## src/rtl/pipe_pkg.sv

```systemverilog
// Shared types for the elastic pipeline register: occupancy state encoding
// and the width of the occupancy count.
package pipe_pkg;

  localparam int unsigned PIPE_CNT_W = 2;

  typedef enum logic [PIPE_CNT_W-1:0] {
    PIPE_EMPTY = 2'd0,
    PIPE_BUSY  = 2'd1,
    PIPE_FULL  = 2'd2
  } pipe_state_t;

endpackage

```

## src/rtl/pipe_skid_reg_ctrl.sv

```systemverilog
// Occupancy FSM for the two-entry skid register. Handshake outputs are
// registered from the next state so no input reaches an output combinationally.
module pipe_skid_reg_ctrl
  import pipe_pkg::*;
(
  input  logic                  clk,
  input  logic                  rst,
  input  logic                  squash,
  input  logic                  istream_val,
  output logic                  istream_rdy,
  output logic                  ostream_val,
  input  logic                  ostream_rdy,
  output logic [PIPE_CNT_W-1:0] count,
  output logic                  m_en,
  output logic                  s_en,
  output logic                  m_sel_skid,
  output logic                  clr
);

  pipe_state_t              state_r;
  pipe_state_t              next_state_s;
  logic                     rdy_r;
  logic                     val_r;
  logic [PIPE_CNT_W-1:0]    count_r;
  logic                     in_fire_s;
  logic                     out_fire_s;

  assign in_fire_s   = istream_val & rdy_r;
  assign out_fire_s  = val_r & ostream_rdy;
  assign istream_rdy = rdy_r;
  assign ostream_val = val_r;
  assign count       = count_r;

  // Next-state and data-register write enables
  always_comb begin
    next_state_s = state_r;
    m_en         = 1'b0;
    s_en         = 1'b0;
    m_sel_skid   = 1'b0;
    clr          = 1'b0;
    if (rst || squash) begin
      next_state_s = PIPE_EMPTY;
      clr          = 1'b1;
    end else begin
      case (state_r)
        PIPE_EMPTY: begin
          if (in_fire_s) begin
            m_en         = 1'b1;
            next_state_s = PIPE_BUSY;
          end else begin
            next_state_s = PIPE_EMPTY;
          end
        end
        PIPE_BUSY: begin
          if (in_fire_s && out_fire_s) begin
            m_en         = 1'b1;
            next_state_s = PIPE_BUSY;
          end else if (in_fire_s) begin
            s_en         = 1'b1;
            next_state_s = PIPE_FULL;
          end else if (out_fire_s) begin
            next_state_s = PIPE_EMPTY;
          end else begin
            next_state_s = PIPE_BUSY;
          end
        end
        PIPE_FULL: begin
          // Upstream is stalled here, so only the drain path exists
          if (out_fire_s) begin
            m_en         = 1'b1;
            m_sel_skid   = 1'b1;
            next_state_s = PIPE_BUSY;
          end else begin
            next_state_s = PIPE_FULL;
          end
        end
        default: begin
          next_state_s = PIPE_EMPTY;
          clr          = 1'b1;
        end
      endcase
    end
  end

  // State register with handshake outputs registered from the next state
  always_ff @(posedge clk) begin
    if (rst) begin
      state_r <= PIPE_EMPTY;
      rdy_r   <= 1'b1;
      val_r   <= 1'b0;
      count_r <= {PIPE_CNT_W{1'b0}};
    end else begin
      state_r <= next_state_s;
      rdy_r   <= (next_state_s != PIPE_FULL);
      val_r   <= (next_state_s != PIPE_EMPTY);
      count_r <= next_state_s;
    end
  end

endmodule

```

## src/rtl/pipe_skid_reg.sv

```systemverilog
// Two-entry elastic pipeline register: head entry M drives ostream, skid
// entry S absorbs one message when downstream stalls.
module pipe_skid_reg
  import pipe_pkg::*;
#(
  parameter int unsigned          p_nbits       = 32,
  parameter logic [p_nbits-1:0]   p_reset_value = {p_nbits{1'b0}}
) (
  input  logic                  clk,
  input  logic                  rst,
  input  logic                  squash,
  input  logic                  istream_val,
  output logic                  istream_rdy,
  input  logic [p_nbits-1:0]    istream_msg,
  output logic                  ostream_val,
  input  logic                  ostream_rdy,
  output logic [p_nbits-1:0]    ostream_msg,
  output logic [PIPE_CNT_W-1:0] count
);

  logic               m_en_s;
  logic               s_en_s;
  logic               m_sel_skid_s;
  logic               clr_s;
  logic [p_nbits-1:0] m_r;
  logic [p_nbits-1:0] s_r;
  logic [p_nbits-1:0] m_next_s;

  pipe_skid_reg_ctrl u_ctrl (
    .clk         (clk),
    .rst         (rst),
    .squash      (squash),
    .istream_val (istream_val),
    .istream_rdy (istream_rdy),
    .ostream_val (ostream_val),
    .ostream_rdy (ostream_rdy),
    .count       (count),
    .m_en        (m_en_s),
    .s_en        (s_en_s),
    .m_sel_skid  (m_sel_skid_s),
    .clr         (clr_s)
  );

  // Head entry source: refill from skid when draining FULL, else upstream
  always_comb begin
    if (m_sel_skid_s) begin
      m_next_s = s_r;
    end else begin
      m_next_s = istream_msg;
    end
  end

  // Data entries; written only on the enables from the controller
  always_ff @(posedge clk) begin
    if (clr_s) begin
      m_r <= p_reset_value;
      s_r <= p_reset_value;
    end else begin
      if (m_en_s) begin
        m_r <= m_next_s;
      end
      if (s_en_s) begin
        s_r <= istream_msg;
      end
    end
  end

  assign ostream_msg = m_r;

endmodule

```

## config.mk

```make
export PLATFORM = ihp-sg13g2
export DESIGN_NAME = pipe_skid_reg
export DESIGN_NICKNAME = d
export VERILOG_FILES = /design/src/rtl/pipe_pkg.sv /design/src/rtl/pipe_skid_reg_ctrl.sv /design/src/rtl/pipe_skid_reg.sv
export SDC_FILE = /design/constraint.sdc
export NUM_CORES = 1
export LEC_CHECK = 0
export BUFFER_PORTS_ARGS = -buffer_cell sg13g2_buf_2
export CORE_UTILIZATION = 40
export CTS_BUF_LIST = sg13g2_buf_2 sg13g2_buf_4 sg13g2_buf_8
export CTS_CLUSTER_DIAMETER = 120
export CTS_CLUSTER_SIZE = 4
export DETAILED_ROUTE_END_ITERATION = 7
export GPL_TIMING_DRIVEN = 0
export PLACE_DENSITY_LB_ADDON = 0.15
export SLEW_MARGIN = 15
export SYNTH_ARGS = -nofsm -noshare
export SYNTH_HDL_FRONTEND = slang
export SYNTH_HIERARCHICAL = 1
export SYNTH_SLANG_ARGS = --single-unit
```

## constraint.sdc

```tcl
create_clock -name clk -period 3.6 [get_ports clk]
set_clock_uncertainty 0.1 [all_clocks]
set_input_delay 0.72 -clock clk [delete_from_list [all_inputs] [get_ports clk]]
set_output_delay 0.72 -clock clk [all_outputs]
set_load 0.01 [all_outputs]
```

==> results.txt, run 1 <==
The run finished, with violations left. The checks that failed: fanout limit. The type of element capturing the critical path is a flip-flop.

Once layout is done, the placed cells without fillers occupy between 0.008 and 0.009 mm2. The final net count is between 500 and 600. The count of unresolved DRC violations after routing is 0. The fraction of final layout cells sized beyond drive strength 1 is 0.274. The global placement routability congestion is roughly 0.48. During tapcell insertion the tool placed 0 well taps. In this run the post-CTS setup repair buffer count came out at 0. The setup slack of the worst register-to-register path is 1.58 ns. Setup repair after global routing left no endpoint under its margin. The depth of the worst hold-timing path is 2. The post-synthesis share of cell area spent on and, or, nand and nor gates came out at 0.171. The vertical extent of the die is between 150 and 200 um. The clock network latency to the later pin of the worst-skew pair came out at 0.33 ns. The max-slew violation count came out at 0. The synthesis-to-finish area growth is 28.0%. The number of H-tree levels is 4. The post-cts resize count is 0.

After detailed routing, the number of vias per cell comes to ~5.2. The width of the die came out at 161 um. The count of endpoints failing setup in the final report came out at 0. The endpoint identified for the worst register-to-register timing path is ostream_msg[20]. Data on the critical path arrives at its endpoint at ~2.3 ns. STA classifies the critical path startpoint as a primary input. Once detail routing completed, the nets flagged for antenna violations numbered 0. The critical path required time came out at about 3.7 ns. The synthesized cell area came out at approximately 0.0064 mm2. The number of global-route vias before repair is 3030.

The number of ports placed on the die boundary came out at 73. Of the post-synthesis cell area, the part taken by muxes is 0. The core area came out at around 0.016 mm2. The starting density of the core is 0.407. The post-DP HPWL came out at approximately 9.8 mm.

The aggregate negative setup slack is 0 ns. The post-route fraction of the period consumed by the critical path came out at 0.594. The final hold violation count came out at 0.

The average footprint of a synthesized cell came out at approximately 18 um2. The worst path setup slack after routing came out at approximately 1.5 ns. Walking the worst path, the cells encountered are buf_2, and2_1, nand2_1, nor2_1, buf_16, buf_1, buf_16, buf_1, nand2b_2, o21ai_1, a21oi_1. In this run the clock root is driven by a buf_4. The minimum period implied by the final worst setup slack came out at roughly 2.1 ns. The startpoint identified for the worst hold timing path is s_r[3]. After clock tree synthesis, the flow added hold-fix buffers numbering 0. After detailed routing, the average wire length per cell comes to 22.8 um.

The slowest stage of the critical path is the buf_1 cell. The final antenna diode count is 0. The number of warning messages in the yosys log came out at 4.

The total placed instance area came out at 0.00771 mm2. The worst hold path terminates at s_r[3]. The highest net fanout along the worst path is 8. The share of the Yosys chip area taken by registers is 0.522. The worst reg2reg path depth came out at 11. The clock input transition at the sequential cells of the worst setup and hold paths is ~0.03 ns. The power density over the cells came out at between 200 and 250 mW/mm2. The number of max-fanout violations in the final report is 1. The fmax came out at ~470 MHz. The path type of the worst min-delay path is reg -> reg. The routed via count is about 2800. The worst pin sits at a relative slew slack of 0.832. The compound-cell area share of the yosys netlist is 0.195. The synthesized-area fraction occupied by xor and xnor cells came out at 0. The number of synthesized register bits is 68. For this block, the routed nets add up to about 12 mm of wire.

The launch point of the critical path is ostream_rdy. The worst slack at placement is 1.10 ns. Buffers placed on the I/O ports in this run total 72. TritonCTS built the clock tree.

The leakage power came out at between 0.5 and 0.6 uW. The slew at the pin closest to its max-slew limit came out at between 0.4 and 0.5 ns. After synthesis, the largest family of logic cells by area is compound AO/OA/AOI/OAI gates. The worst setup path is of the in -> reg kind.

The startpoint identified for the worst register-to-register timing path is u_ctrl/count[1]. VDD sags by at most ~5.9 mV. On the worst path, the slowest cell contributes a delay of 0.34 ns. For this run, the total global-route usage over all layers was measured as 0.0682. The worst-case clock buffer depth is 2.

Entering global routing, the biggest net connects 17 pins. The number of antenna violations at the first check in global routing is 0. The count of distinct cell types in the synthesized netlist came out at 25. The total congestion overflow after global routing is 0. The floorplan step defined a die boundary enclosing between 0.02 and 0.03 mm2.

The first global-routing pass estimated ~20 mm of wire. Row generation in the floorplan step produced 33 rows. The number of buffers created by CTS came out at 17. The layout filler cell count is between 800 and 900. Max-cap violations in this run came to 0. The detailed-routing iteration count for the pre-antenna-repair pass came out at 4. The detailed router finished its first iteration with about 110 violations. The cell count after synthesis came out at around 350.

The total clock sinks is 68.
[Yosys cell counts, drive strengths merged]
cell / number / area, um2
a21o: 1 / 12.7
dfrbpq: 68 / 3330
inv: 2 / 23.6
nor3: 1 / 9.07
nand2b: 64 / 733
buf: 29 / 675
nor4: 1 / 10.9
nor2: 3 / 25.4
tiehi: 2 / 14.5
and2: 1 / 9.07
or3: 1 / 12.7
o21ai: 65 / 590
or2: 1 / 9.07
and3: 1 / 12.7
a21oi: 70 / 640
nand2: 37 / 272
[power by group]
part / switching [uW] / internal, uW
Combinational: 45.7 / 37.6
Clock: 223 / 345
Sequential: 3.57 / 1030
Total: 272 / 1410
[state kept, by name, summed over array words and instances (netlist names)]
name                flops
u_ctrl/istream_rdy      1
u_ctrl/ostream_val      1
ostream_msg            32
u_ctrl/count            2
s_r                    32
[cells in the final DEF (no fill, tap or decap), drive strengths merged]
cell type,netlist,routed
buf,29,145
a21o,1,1
and3,1,1
nand2b,64,64
nand2,37,37
or3,1,1
inv,2,14
nor3,1,1
or2,1,1
nor2,3,3
nor4,1,1
o21ai,65,65
a21oi,70,70
dfrbpq,68,68
and2,1,1
tiehi,2,68
[logic make-up (layout without fill, tap and decap cells)]
| family | after synthesis | in the layout |
|---|---|---|
| AO/OA/AOI/OAI | 136 | 136 |
| buffers and inverters | 31 | 159 |
| flip-flops | 68 | 68 |
| AND/OR/NAND/NOR | 110 | 110 |
| other | 2 | 68 |
[through the flow]
stage	instances	util	total power, uW	hold slack (ns)
2_1_floorplan	413	-	1090	0.176
3_3_place_gp	485	0.479	1130	0.186
3_5_place_dp	512	0.491	1130	0.188
4_1_cts	541	0.521	1700	0.199
5_1_grt	541	0.521	1740	0.213
6_report	541	0.521	1690	0.198
[worst max path at each step]
stage                      end  slack [ns]
2_1_floorplan          s_r[11]        1.81
3_3_place_gp           s_r[28]        1.64
3_5_place_dp   ostream_msg[20]        1.10
4_1_cts        ostream_msg[20]        1.44
5_1_grt                s_r[27]        1.31
6_report       ostream_msg[20]        1.46
[worst max-delay path: cells and delay by family]
kind            cells  cell delay (ns)
simple gates        4             0.44
compound gates      2             0.14
buf+inv             5             0.93
[routing by layer]
metal	routed length, um	global-route usage	vias up
Metal1	-	-	1545
Metal2	7030	0.176	1223
Metal3	5170	0.105	49
Metal4	156	0	2
Metal5	2	0	-
[layout make-up]
| cell class | count | area, um2 | area share |
|---|---|---|---|
| buffer | 29 | 675 | 0.0826 |
| clock buffer | 17 | 392 | 0.0480 |
| clock inverter | 12 | 65.3 | 0.00800 |
| inverter | 2 | 23.6 | 0.00289 |
| multi-input combinational | 246 | 2340 | 0.286 |
| sequential | 68 | 3330 | 0.408 |
| tie | 68 | 494 | 0.0604 |
| timing repair buffer | 99 | 849 | 0.104 |
(Power assumes the default switching activity.)
==> inputs of run 2 (changes only) <==
Settings changed: ABC_AREA set to 1.
Clock period 3.6 ns to 2.1 ns, I/O delays scaled along.
==> results.txt, run 2 <==
The post-cts hold buffer count is 0 (unchanged). The type of element capturing the critical path was a flip-flop (unchanged). Outcome: finished with violations (unchanged). The clock network latency to the later pin of the worst-skew pair came to 0.34 ns (was 0.33 ns).

The post-route fraction of the period consumed by the critical path is 0.760. The post-cts resize count was 0 (unchanged). Largest cells by area after synthesis: dfrbpq_1, nor2b_2, nand2_2 (was dfrbpq_1, a21oi_1, o21ai_1). The number of buffers added on ports came to 72 (unchanged). The total setup buffers inserted after CTS came to 0 (unchanged).

The net switching power of the design came out at 523 uW (was 272 uW). The critical path data arrival time is 1.71 ns (was 2.25 ns). The largest area contributor in the synthesized netlist is dfrbpq_1 (unchanged). The path type of the worst min-delay path is in -> reg (was reg -> reg). The internal power consumption is 2460 uW (was 1410 uW). The total chip power came to 2980 uW (was 1690 uW).

The power density over the cells came out at 320 mW/mm2 (was 207 mW/mm2). Commonest non-fill, non-tap cells in the layout: inv_1, buf_2, dfrbpq_1, tiehi, nand2_2 (was buf_2, a21oi_1, dfrbpq_1, tiehi, o21ai_1). The count of unresolved DRC violations after routing came out at 0 (unchanged). The synthesis-to-finish area growth is 23.5% (was 28.0%). The total congestion overflow after global routing is 0 (unchanged). The cell type of the slowest stage on the worst timing path is dfrbpq_1 (was buf_1). The first-pass GRT wire length is 21.6 mm (was 19.7 mm). The aggregate negative setup slack is 0 ns (unchanged).

The initial DRC count is 125 (was 105). The count of distinct cell types in the synthesized netlist is 20 (was 25). The average footprint of a synthesized cell came out at 17.0 um2 (was 18.4 um2). The sequential share of power came out at 0.597 (was 0.614). The number of H-tree levels is 4 (unchanged). The nature of the critical path startpoint is a flip-flop (was primary input). The fmax came out at ~630 MHz. The proportion of total power due to net switching is 0.175 (was 0.161). The cell row count came to 35 (was 33). The fraction of final layout cells sized beyond drive strength 1 is 0.444 (was 0.274).

Violations in the final reports: fanout limit (unchanged). The critical path required time is 2.21 ns (was 3.71 ns). The proportion of power drawn by the clock network is 0.335 (was 0.337). The share of the synthesized area in the top cell type is 0.441 (was 0.522).

The detailed-routing iteration count for the pre-antenna-repair pass is 4 (unchanged). The number of antenna violations at the first check in global routing is 0 (unchanged). Setup repair after global routing missed its margin: false (unchanged). The slew at the pin closest to its max-slew limit was 0.295 ns (was 0.422 ns).

The final non-filler cell total is 637 (was 541). The number of buffers created by CTS is 17 (unchanged). The routed via count is 3005 (was 2819).

The total clock sinks is 68 (unchanged). The dominant register cell in the synthesized netlist was dfrbpq_1 (unchanged). The number of standard cells after synthesis is 445 (was 347). The global placement routability congestion is 0.476 (was 0.479). The final net count is 664 (was 568). The path type of the worst setup path was reg -> reg (was in -> reg). The tap cell count is 0 (unchanged). The total placed instance area is 0.00887 mm2 (was 0.00771 mm2). The number of max-fanout violations in the final report came to 1 (unchanged).

The worst voltage drop across the vdd grid is 4.85 mV (was 5.92 mV). The power share of the combinational group was 0.069 (was 0.049). The synthesized cell area was 0.00755 mm2 (was 0.00638 mm2).

The sequential fraction of the synthesis area came to 0.441 (was 0.522). The commonest non-fill, non-tap cell in the layout was inv_1 (was buf_2). The sum of routed wire length over all layers came out at 13.8 mm (was 12.4 mm). The tightest slew margin relative to the limit came out at 0.882 (was 0.832). The number of ports placed on the die boundary came out at 73 (unchanged). The clock tree from TritonCTS is done (unchanged). The max-slew violation count is 0 (unchanged). The worst-case clock buffer depth is 2 (unchanged). Subtracting the final worst setup slack from the clock period gives ~1.6 ns.

The clock input transition at the sequential cells of the worst setup and hold paths came out at 0.03 ns (about the same). The highest net fanout along the worst path came out at 8 (unchanged). The post-route cell area came out at 0.00932 mm2 (was 0.00817 mm2).

The die footprint is 0.0297 mm2 (was 0.0260 mm2). The buffer type at the clock tree root is buf_4 (unchanged). The leakage power came to 0.607 uW (was 0.521 uW). The number of warning messages in the yosys log was 4 (unchanged).

The core area is 0.0181 mm2 (was 0.0157 mm2). The number of synthesized register bits came out at 68 (unchanged). Series of cell instances along the critical path: inv_1, a21oi_2, nand2_2, nor2_2, buf_8, buf_1, buf_8, buf_1, o21ai_1, a21oi_1 (was buf_2, and2_1, nand2_1, nor2_1, buf_16, buf_1, buf_16, buf_1, nand2b_2, o21ai_1, a21oi_1). The final routed wire length divided by cell count came out at 21.6 um (was 22.8 um). The count of endpoints failing setup in the final report is 0 (unchanged). The width of the die came out at 172 um (was 161 um). The vertical extent of the die came out at 172 um (was 161 um).

The starting density of the core is 0.417 (was 0.407). The number of global-route vias before repair is 3375 (was 3030). Commonest cells post-synth: dfrbpq_1, inv_1, nand2_2 (was a21oi_1, dfrbpq_1, o21ai_1). The final antenna diode count came out at 0 (unchanged). The count of max-cap constraint violations came out at 0 (unchanged). The final hold violation count came to 0 (unchanged). The maximum number of pins on one net before global-route repair was 17 (unchanged). The delay of the slowest critical-path stage was 0.22 ns (was 0.34 ns).

The post-DP HPWL is 10.7 mm (was 9.77 mm). The total instance count after detailed placement is 608 (was 512). The detailed-route vias per instance is 4.72 (was 5.21). The overall fraction of global-route tracks in use came to 0.0659 (was 0.0682). The setup slack of the worst register-to-register path is 0.50 ns (was 1.58 ns).

The number of nets with antenna violations after detailed routing is 0 (unchanged).
==> run 2: metrics by stage <==
stage                     utilization  hold WS, ns  setup WS (ns)
final                           0.515        0.158          0.504
after global routing            0.515        0.121          0.358
after CTS                       0.515        0.139          0.475
after detailed placement        0.490        0.213          0.220
after global placement          0.480        0.207          0.648
after floorplan                     -        0.195          0.826
==> run 2: layer usage <==
metal   vias to the layer above  GRT usage  wire length, um
Metal5                        -          0                0
Metal4                        0   0.000767              113
Metal3                       15      0.107             6090
Metal2                     1268      0.162             7560
Metal1                     1722          -                -
==> run 2: worst paths after layout <==
path | startpoint | cells after the start | end
hold reg to reg | s_r[29] | 2 | s_r[29]
setup / recovery | u_ctrl/count[0] | 10 | s_r[28]
hold / removal | istream_msg[31] | 3 | s_r[31]
setup reg to reg | u_ctrl/count[0] | 10 | s_r[28]
==> run 2: logic make-up after synthesis <==
group	count (synthesis)	share of synthesized area
AO/OA/AOI/OAI	98	0.140
buffers and inverters	101	0.167
flip-flops	68	0.441
other	2	0.00192
AND/OR/NAND/NOR	176	0.250
==> run 2: area by class of cell <==
class / count / area [um2]
Sequential cell: 68 / 3330
Clock buffer: 17 / 392
Timing Repair Buffer: 97 / 835
Multi-Input combinational cell: 274 / 2940
Buffer: 28 / 791
Clock inverter: 12 / 65.3
Tie cell: 68 / 494
Fill cell: 1074 / 8780
Inverter: 73 / 472
==> run 2: worst max-delay path, delay by kind of cell (launching register included) <==
kind | cells | cell delay [ns]
flip-flops | 1 | 0.22
AO/OA/AOI/OAI | 3 | 0.26
AND/OR/NAND/NOR | 2 | 0.16
buffers and inverters | 5 | 0.72
==> run 2: power groups by stage <==
stage                     sequential, uW  clock (uW)  combinational (uW)
after detailed placement            1800           0                 205
after CTS                           1780        1030                 206
final                               1780         997                 205
after global placement              1800           0                 196
after global routing                1780        1090                 226
after floorplan                     1800           0                 132
==> inputs of run 3 (changes only) <==
Settings changed: ABC_AREA 1 to 0.
Clock period 2.1 ns to 1.6 ns, I/O delays scaled along.
==> results.txt, run 3 (synthesized netlist as in run 1, its figures left out) <==
The number of buffers created by CTS is 17 (unchanged). The power share of the combinational group came out at 0.050 (was 0.069). The worst slack on hold paths is 0.0650 ns (was 0.158 ns). The worst reg2reg path endpoint is ostream_msg[13] (was s_r[28]). The maximum number of pins on one net before global-route repair came out at 17 (unchanged). The total instance count after detailed placement came out at 512 (was 608).

The end point of the critical path is ostream_msg[13] (was s_r[28]). The global placement routability congestion is 0.479 (was 0.476). The clock network latency to the later pin of the worst-skew pair is 0.33 ns (was 0.34 ns). The core area came out at 0.0157 mm2 (was 0.0181 mm2). The power density over the cells is 460 mW/mm2 (was 320 mW/mm2).

The count of endpoints failing setup in the final report is 0 (unchanged). The die footprint came to 0.0260 mm2 (was 0.0297 mm2). Violations in the final reports: fanout limit (unchanged). The worst voltage drop across the vdd grid came out at 16.3 mV (was 4.85 mV). The path type of the worst min-delay path is in -> reg (unchanged). The final net count is 568 (was 664).

The tightest slew margin relative to the limit is 0.902 (was 0.882). The fmax came out at 671 MHz (was 626 MHz). The sequential share of power was 0.614 (was 0.597).

The clock input transition at the sequential cells of the worst setup and hold paths is 0.03 ns (about the same). The final antenna diode count came out at 0 (unchanged). The clock tree from TritonCTS is done (unchanged).

The type of element capturing the critical path was a flip-flop (unchanged). The worst-case clock buffer depth is 2 (unchanged). Commonest non-fill, non-tap cells in the layout: buf_2, a21oi_1, tiehi (was inv_1, buf_2, dfrbpq_1, tiehi, nand2_2). The final non-filler cell total came to 541 (was 637).

The total setup buffers inserted after CTS came to 0 (unchanged). The fraction of final layout cells sized beyond drive strength 1 came out at 0.318 (was 0.444). The overall fraction of global-route tracks in use came out at 0.0683 (was 0.0659). The final hold violation count is 0 (unchanged). The commonest non-fill, non-tap cell in the layout is buf_2 (was inv_1). The Metal3 wire length came to 5.19 mm (was 6.09 mm). The number of antenna violations at the first check in global routing is 0 (unchanged). The initial DRC count is 113 (was 125).

The number of ports placed on the die boundary is 73 (unchanged). The cell row count is 33 (was 35). The leakage power came to 0.517 uW (was 0.607 uW). The post-route fraction of the period consumed by the critical path was 0.931 (was 0.760).

The critical path required time came out at 1.70 ns (was 2.21 ns). The max-slew violation count came to 0 (unchanged). The post-DP HPWL is 9.77 mm (was 10.7 mm).

The number of H-tree levels is 4 (unchanged). The nature of the critical path startpoint is a flip-flop (unchanged). The starting density of the core is 0.407 (was 0.417). The total congestion overflow after global routing is 0 (unchanged). The vertical extent of the die came out at 161 um (was 172 um).

The layout filler cell count came out at 898 (was 1074). The number of max-fanout violations in the final report is 1 (unchanged). The width of the die came out at 161 um (was 172 um).

The detailed-route vias per instance came out at 5.14 (was 4.72). The internal power consumption came to 3190 uW (was 2460 uW). The count of unresolved DRC violations after routing is 0 (unchanged). Outcome: finished with violations (unchanged). The setup slack of the worst register-to-register path came out at 0.11 ns (was 0.50 ns). The core utilization of the finished layout is 0.526 (was 0.515).

The sum of routed wire length over all layers is 12.4 mm (was 13.8 mm). The synthesis-to-finish area growth is 29.4% (was 23.5%). The count of max-cap constraint violations was 0 (unchanged). The highest net fanout along the worst path came out at 8 (unchanged). The buffer type at the clock tree root is buf_4 (unchanged).

The path type of the worst setup path was reg -> reg (unchanged). The worst reg2reg path depth is 10 (unchanged). The net switching power of the design came out at 611 uW (was 523 uW). The critical path data arrival time came out at 1.59 ns (was 1.71 ns).

The length of routed Metal4 wiring came out at 137 um (was 113 um). The proportion of total power due to net switching is 0.161 (was 0.175). The number of global-route vias before repair is 3032 (was 3375). The minimum period implied by the final worst setup slack is 1.49 ns (was 1.60 ns).

The number of nets with antenna violations after detailed routing is 0 (unchanged). The detailed-routing iteration count for the pre-antenna-repair pass was 4 (unchanged). The total clock sinks is 68 (unchanged). The slew at the pin closest to its max-slew limit was 0.245 ns (was 0.295 ns).

The launch point of the critical path is u_ctrl/count[1] (was u_ctrl/count[0]). The launching point of the worst reg2reg path was u_ctrl/count[1] (was u_ctrl/count[0]). The number of buffers added on ports was 72 (unchanged).

The total routed wire length on the Metal2 layer is 7.10 mm (was 7.56 mm). The first-pass GRT wire length came out at 19.8 mm (was 21.6 mm). The tap cell count is 0 (unchanged). The final routed wire length divided by cell count was 23.0 um (was 21.6 um).

The routed via count came out at 2780 (was 3005). The proportion of power drawn by the clock network came out at 0.336 (was 0.335).
## run 3: changes by cell type in the layout (fill, tap and decap cells not counted), sizes merged, moves of 3 or more
cell,before,now
nand3,3,0
inv,85,14
nand2b,0,64
a21oi,65,70
buf,142,145
o21ai,33,65
nand2,102,37
nor2b,66,0
## run 3: stage by stage
| stage | instance area (um2) | total power [uW] | setup WS [ns] | TNS [ns] |
|---|---|---|---|---|
| 2_1_floorplan | 6860 | 2460 | 0.208 | 0 |
| 3_5_place_dp | 7710 | 2540 | -0.499 | -26.87 |
| 3_3_place_gp | 7510 | 2530 | 0.0425 | 0 |
| 6_report | 8260 | 3800 | 0.110 | 0 |
| 4_1_cts | 8220 | 3830 | 0.000617 | 0 |
| 5_1_grt | 8260 | 3920 | -0.00280 | -0.00280 |
## run 3: critical path, cell delays in order (launching register included)
cell and delay (ns):
dfrbpq_2 0.22, inv_1 0.06, nor2_1 0.12, nand2_2 0.10, nor2_2 0.10, buf_16 0.10, buf_4 0.15, buf_8 0.10
buf_2 0.13, o21ai_1 0.08, a21oi_1 0.09
## run 3: routing by layer
layer	GRT usage	part of all wire
Metal5	0	0
Metal3	0.105	0.42
Metal2	0.177	0.57
Metal4	0	0.011
## run 3: power groups by stage
stage                     logic, uW  registers (uW)  clock network (uW)
after detailed placement        186            2350                   0
after floorplan                 100            2360                   0
after CTS                       188            2330                1310
after global routing            213            2330                1380
final                           191            2330                1280
after global placement          177            2350                   0
## run 3: final cells by class
cell class,count,area [um2],area share
sequential,68,3330,0.404
clock buffer,17,392,0.0475
buffer,29,675,0.0817
timing repair buffer,99,916,0.111
multi-input combinational,246,2360,0.286
clock inverter,12,65.3,0.00791
tie,68,494,0.0598
inverter,2,23.6,0.00286
## run 3: worst min-delay path by stage
stage / startpoint / end / cells past startpoint
finish: istream_msg[3] / s_r[3] / 3
detailed placement: s_r[3] / s_r[3] / 2
global placement: s_r[0] / s_r[0] / 2
floorplan: s_r[0] / s_r[0] / 2
CTS: istream_msg[25] / s_r[25] / 3
global route: istream_msg[3] / s_r[3] / 3
## run 3: what timing repair did
action,CTS,global route
hold buffers,0,0
resized for setup,21,9
pin swaps,1,1
setup endpoints to repair,64,56
cloned,0,0
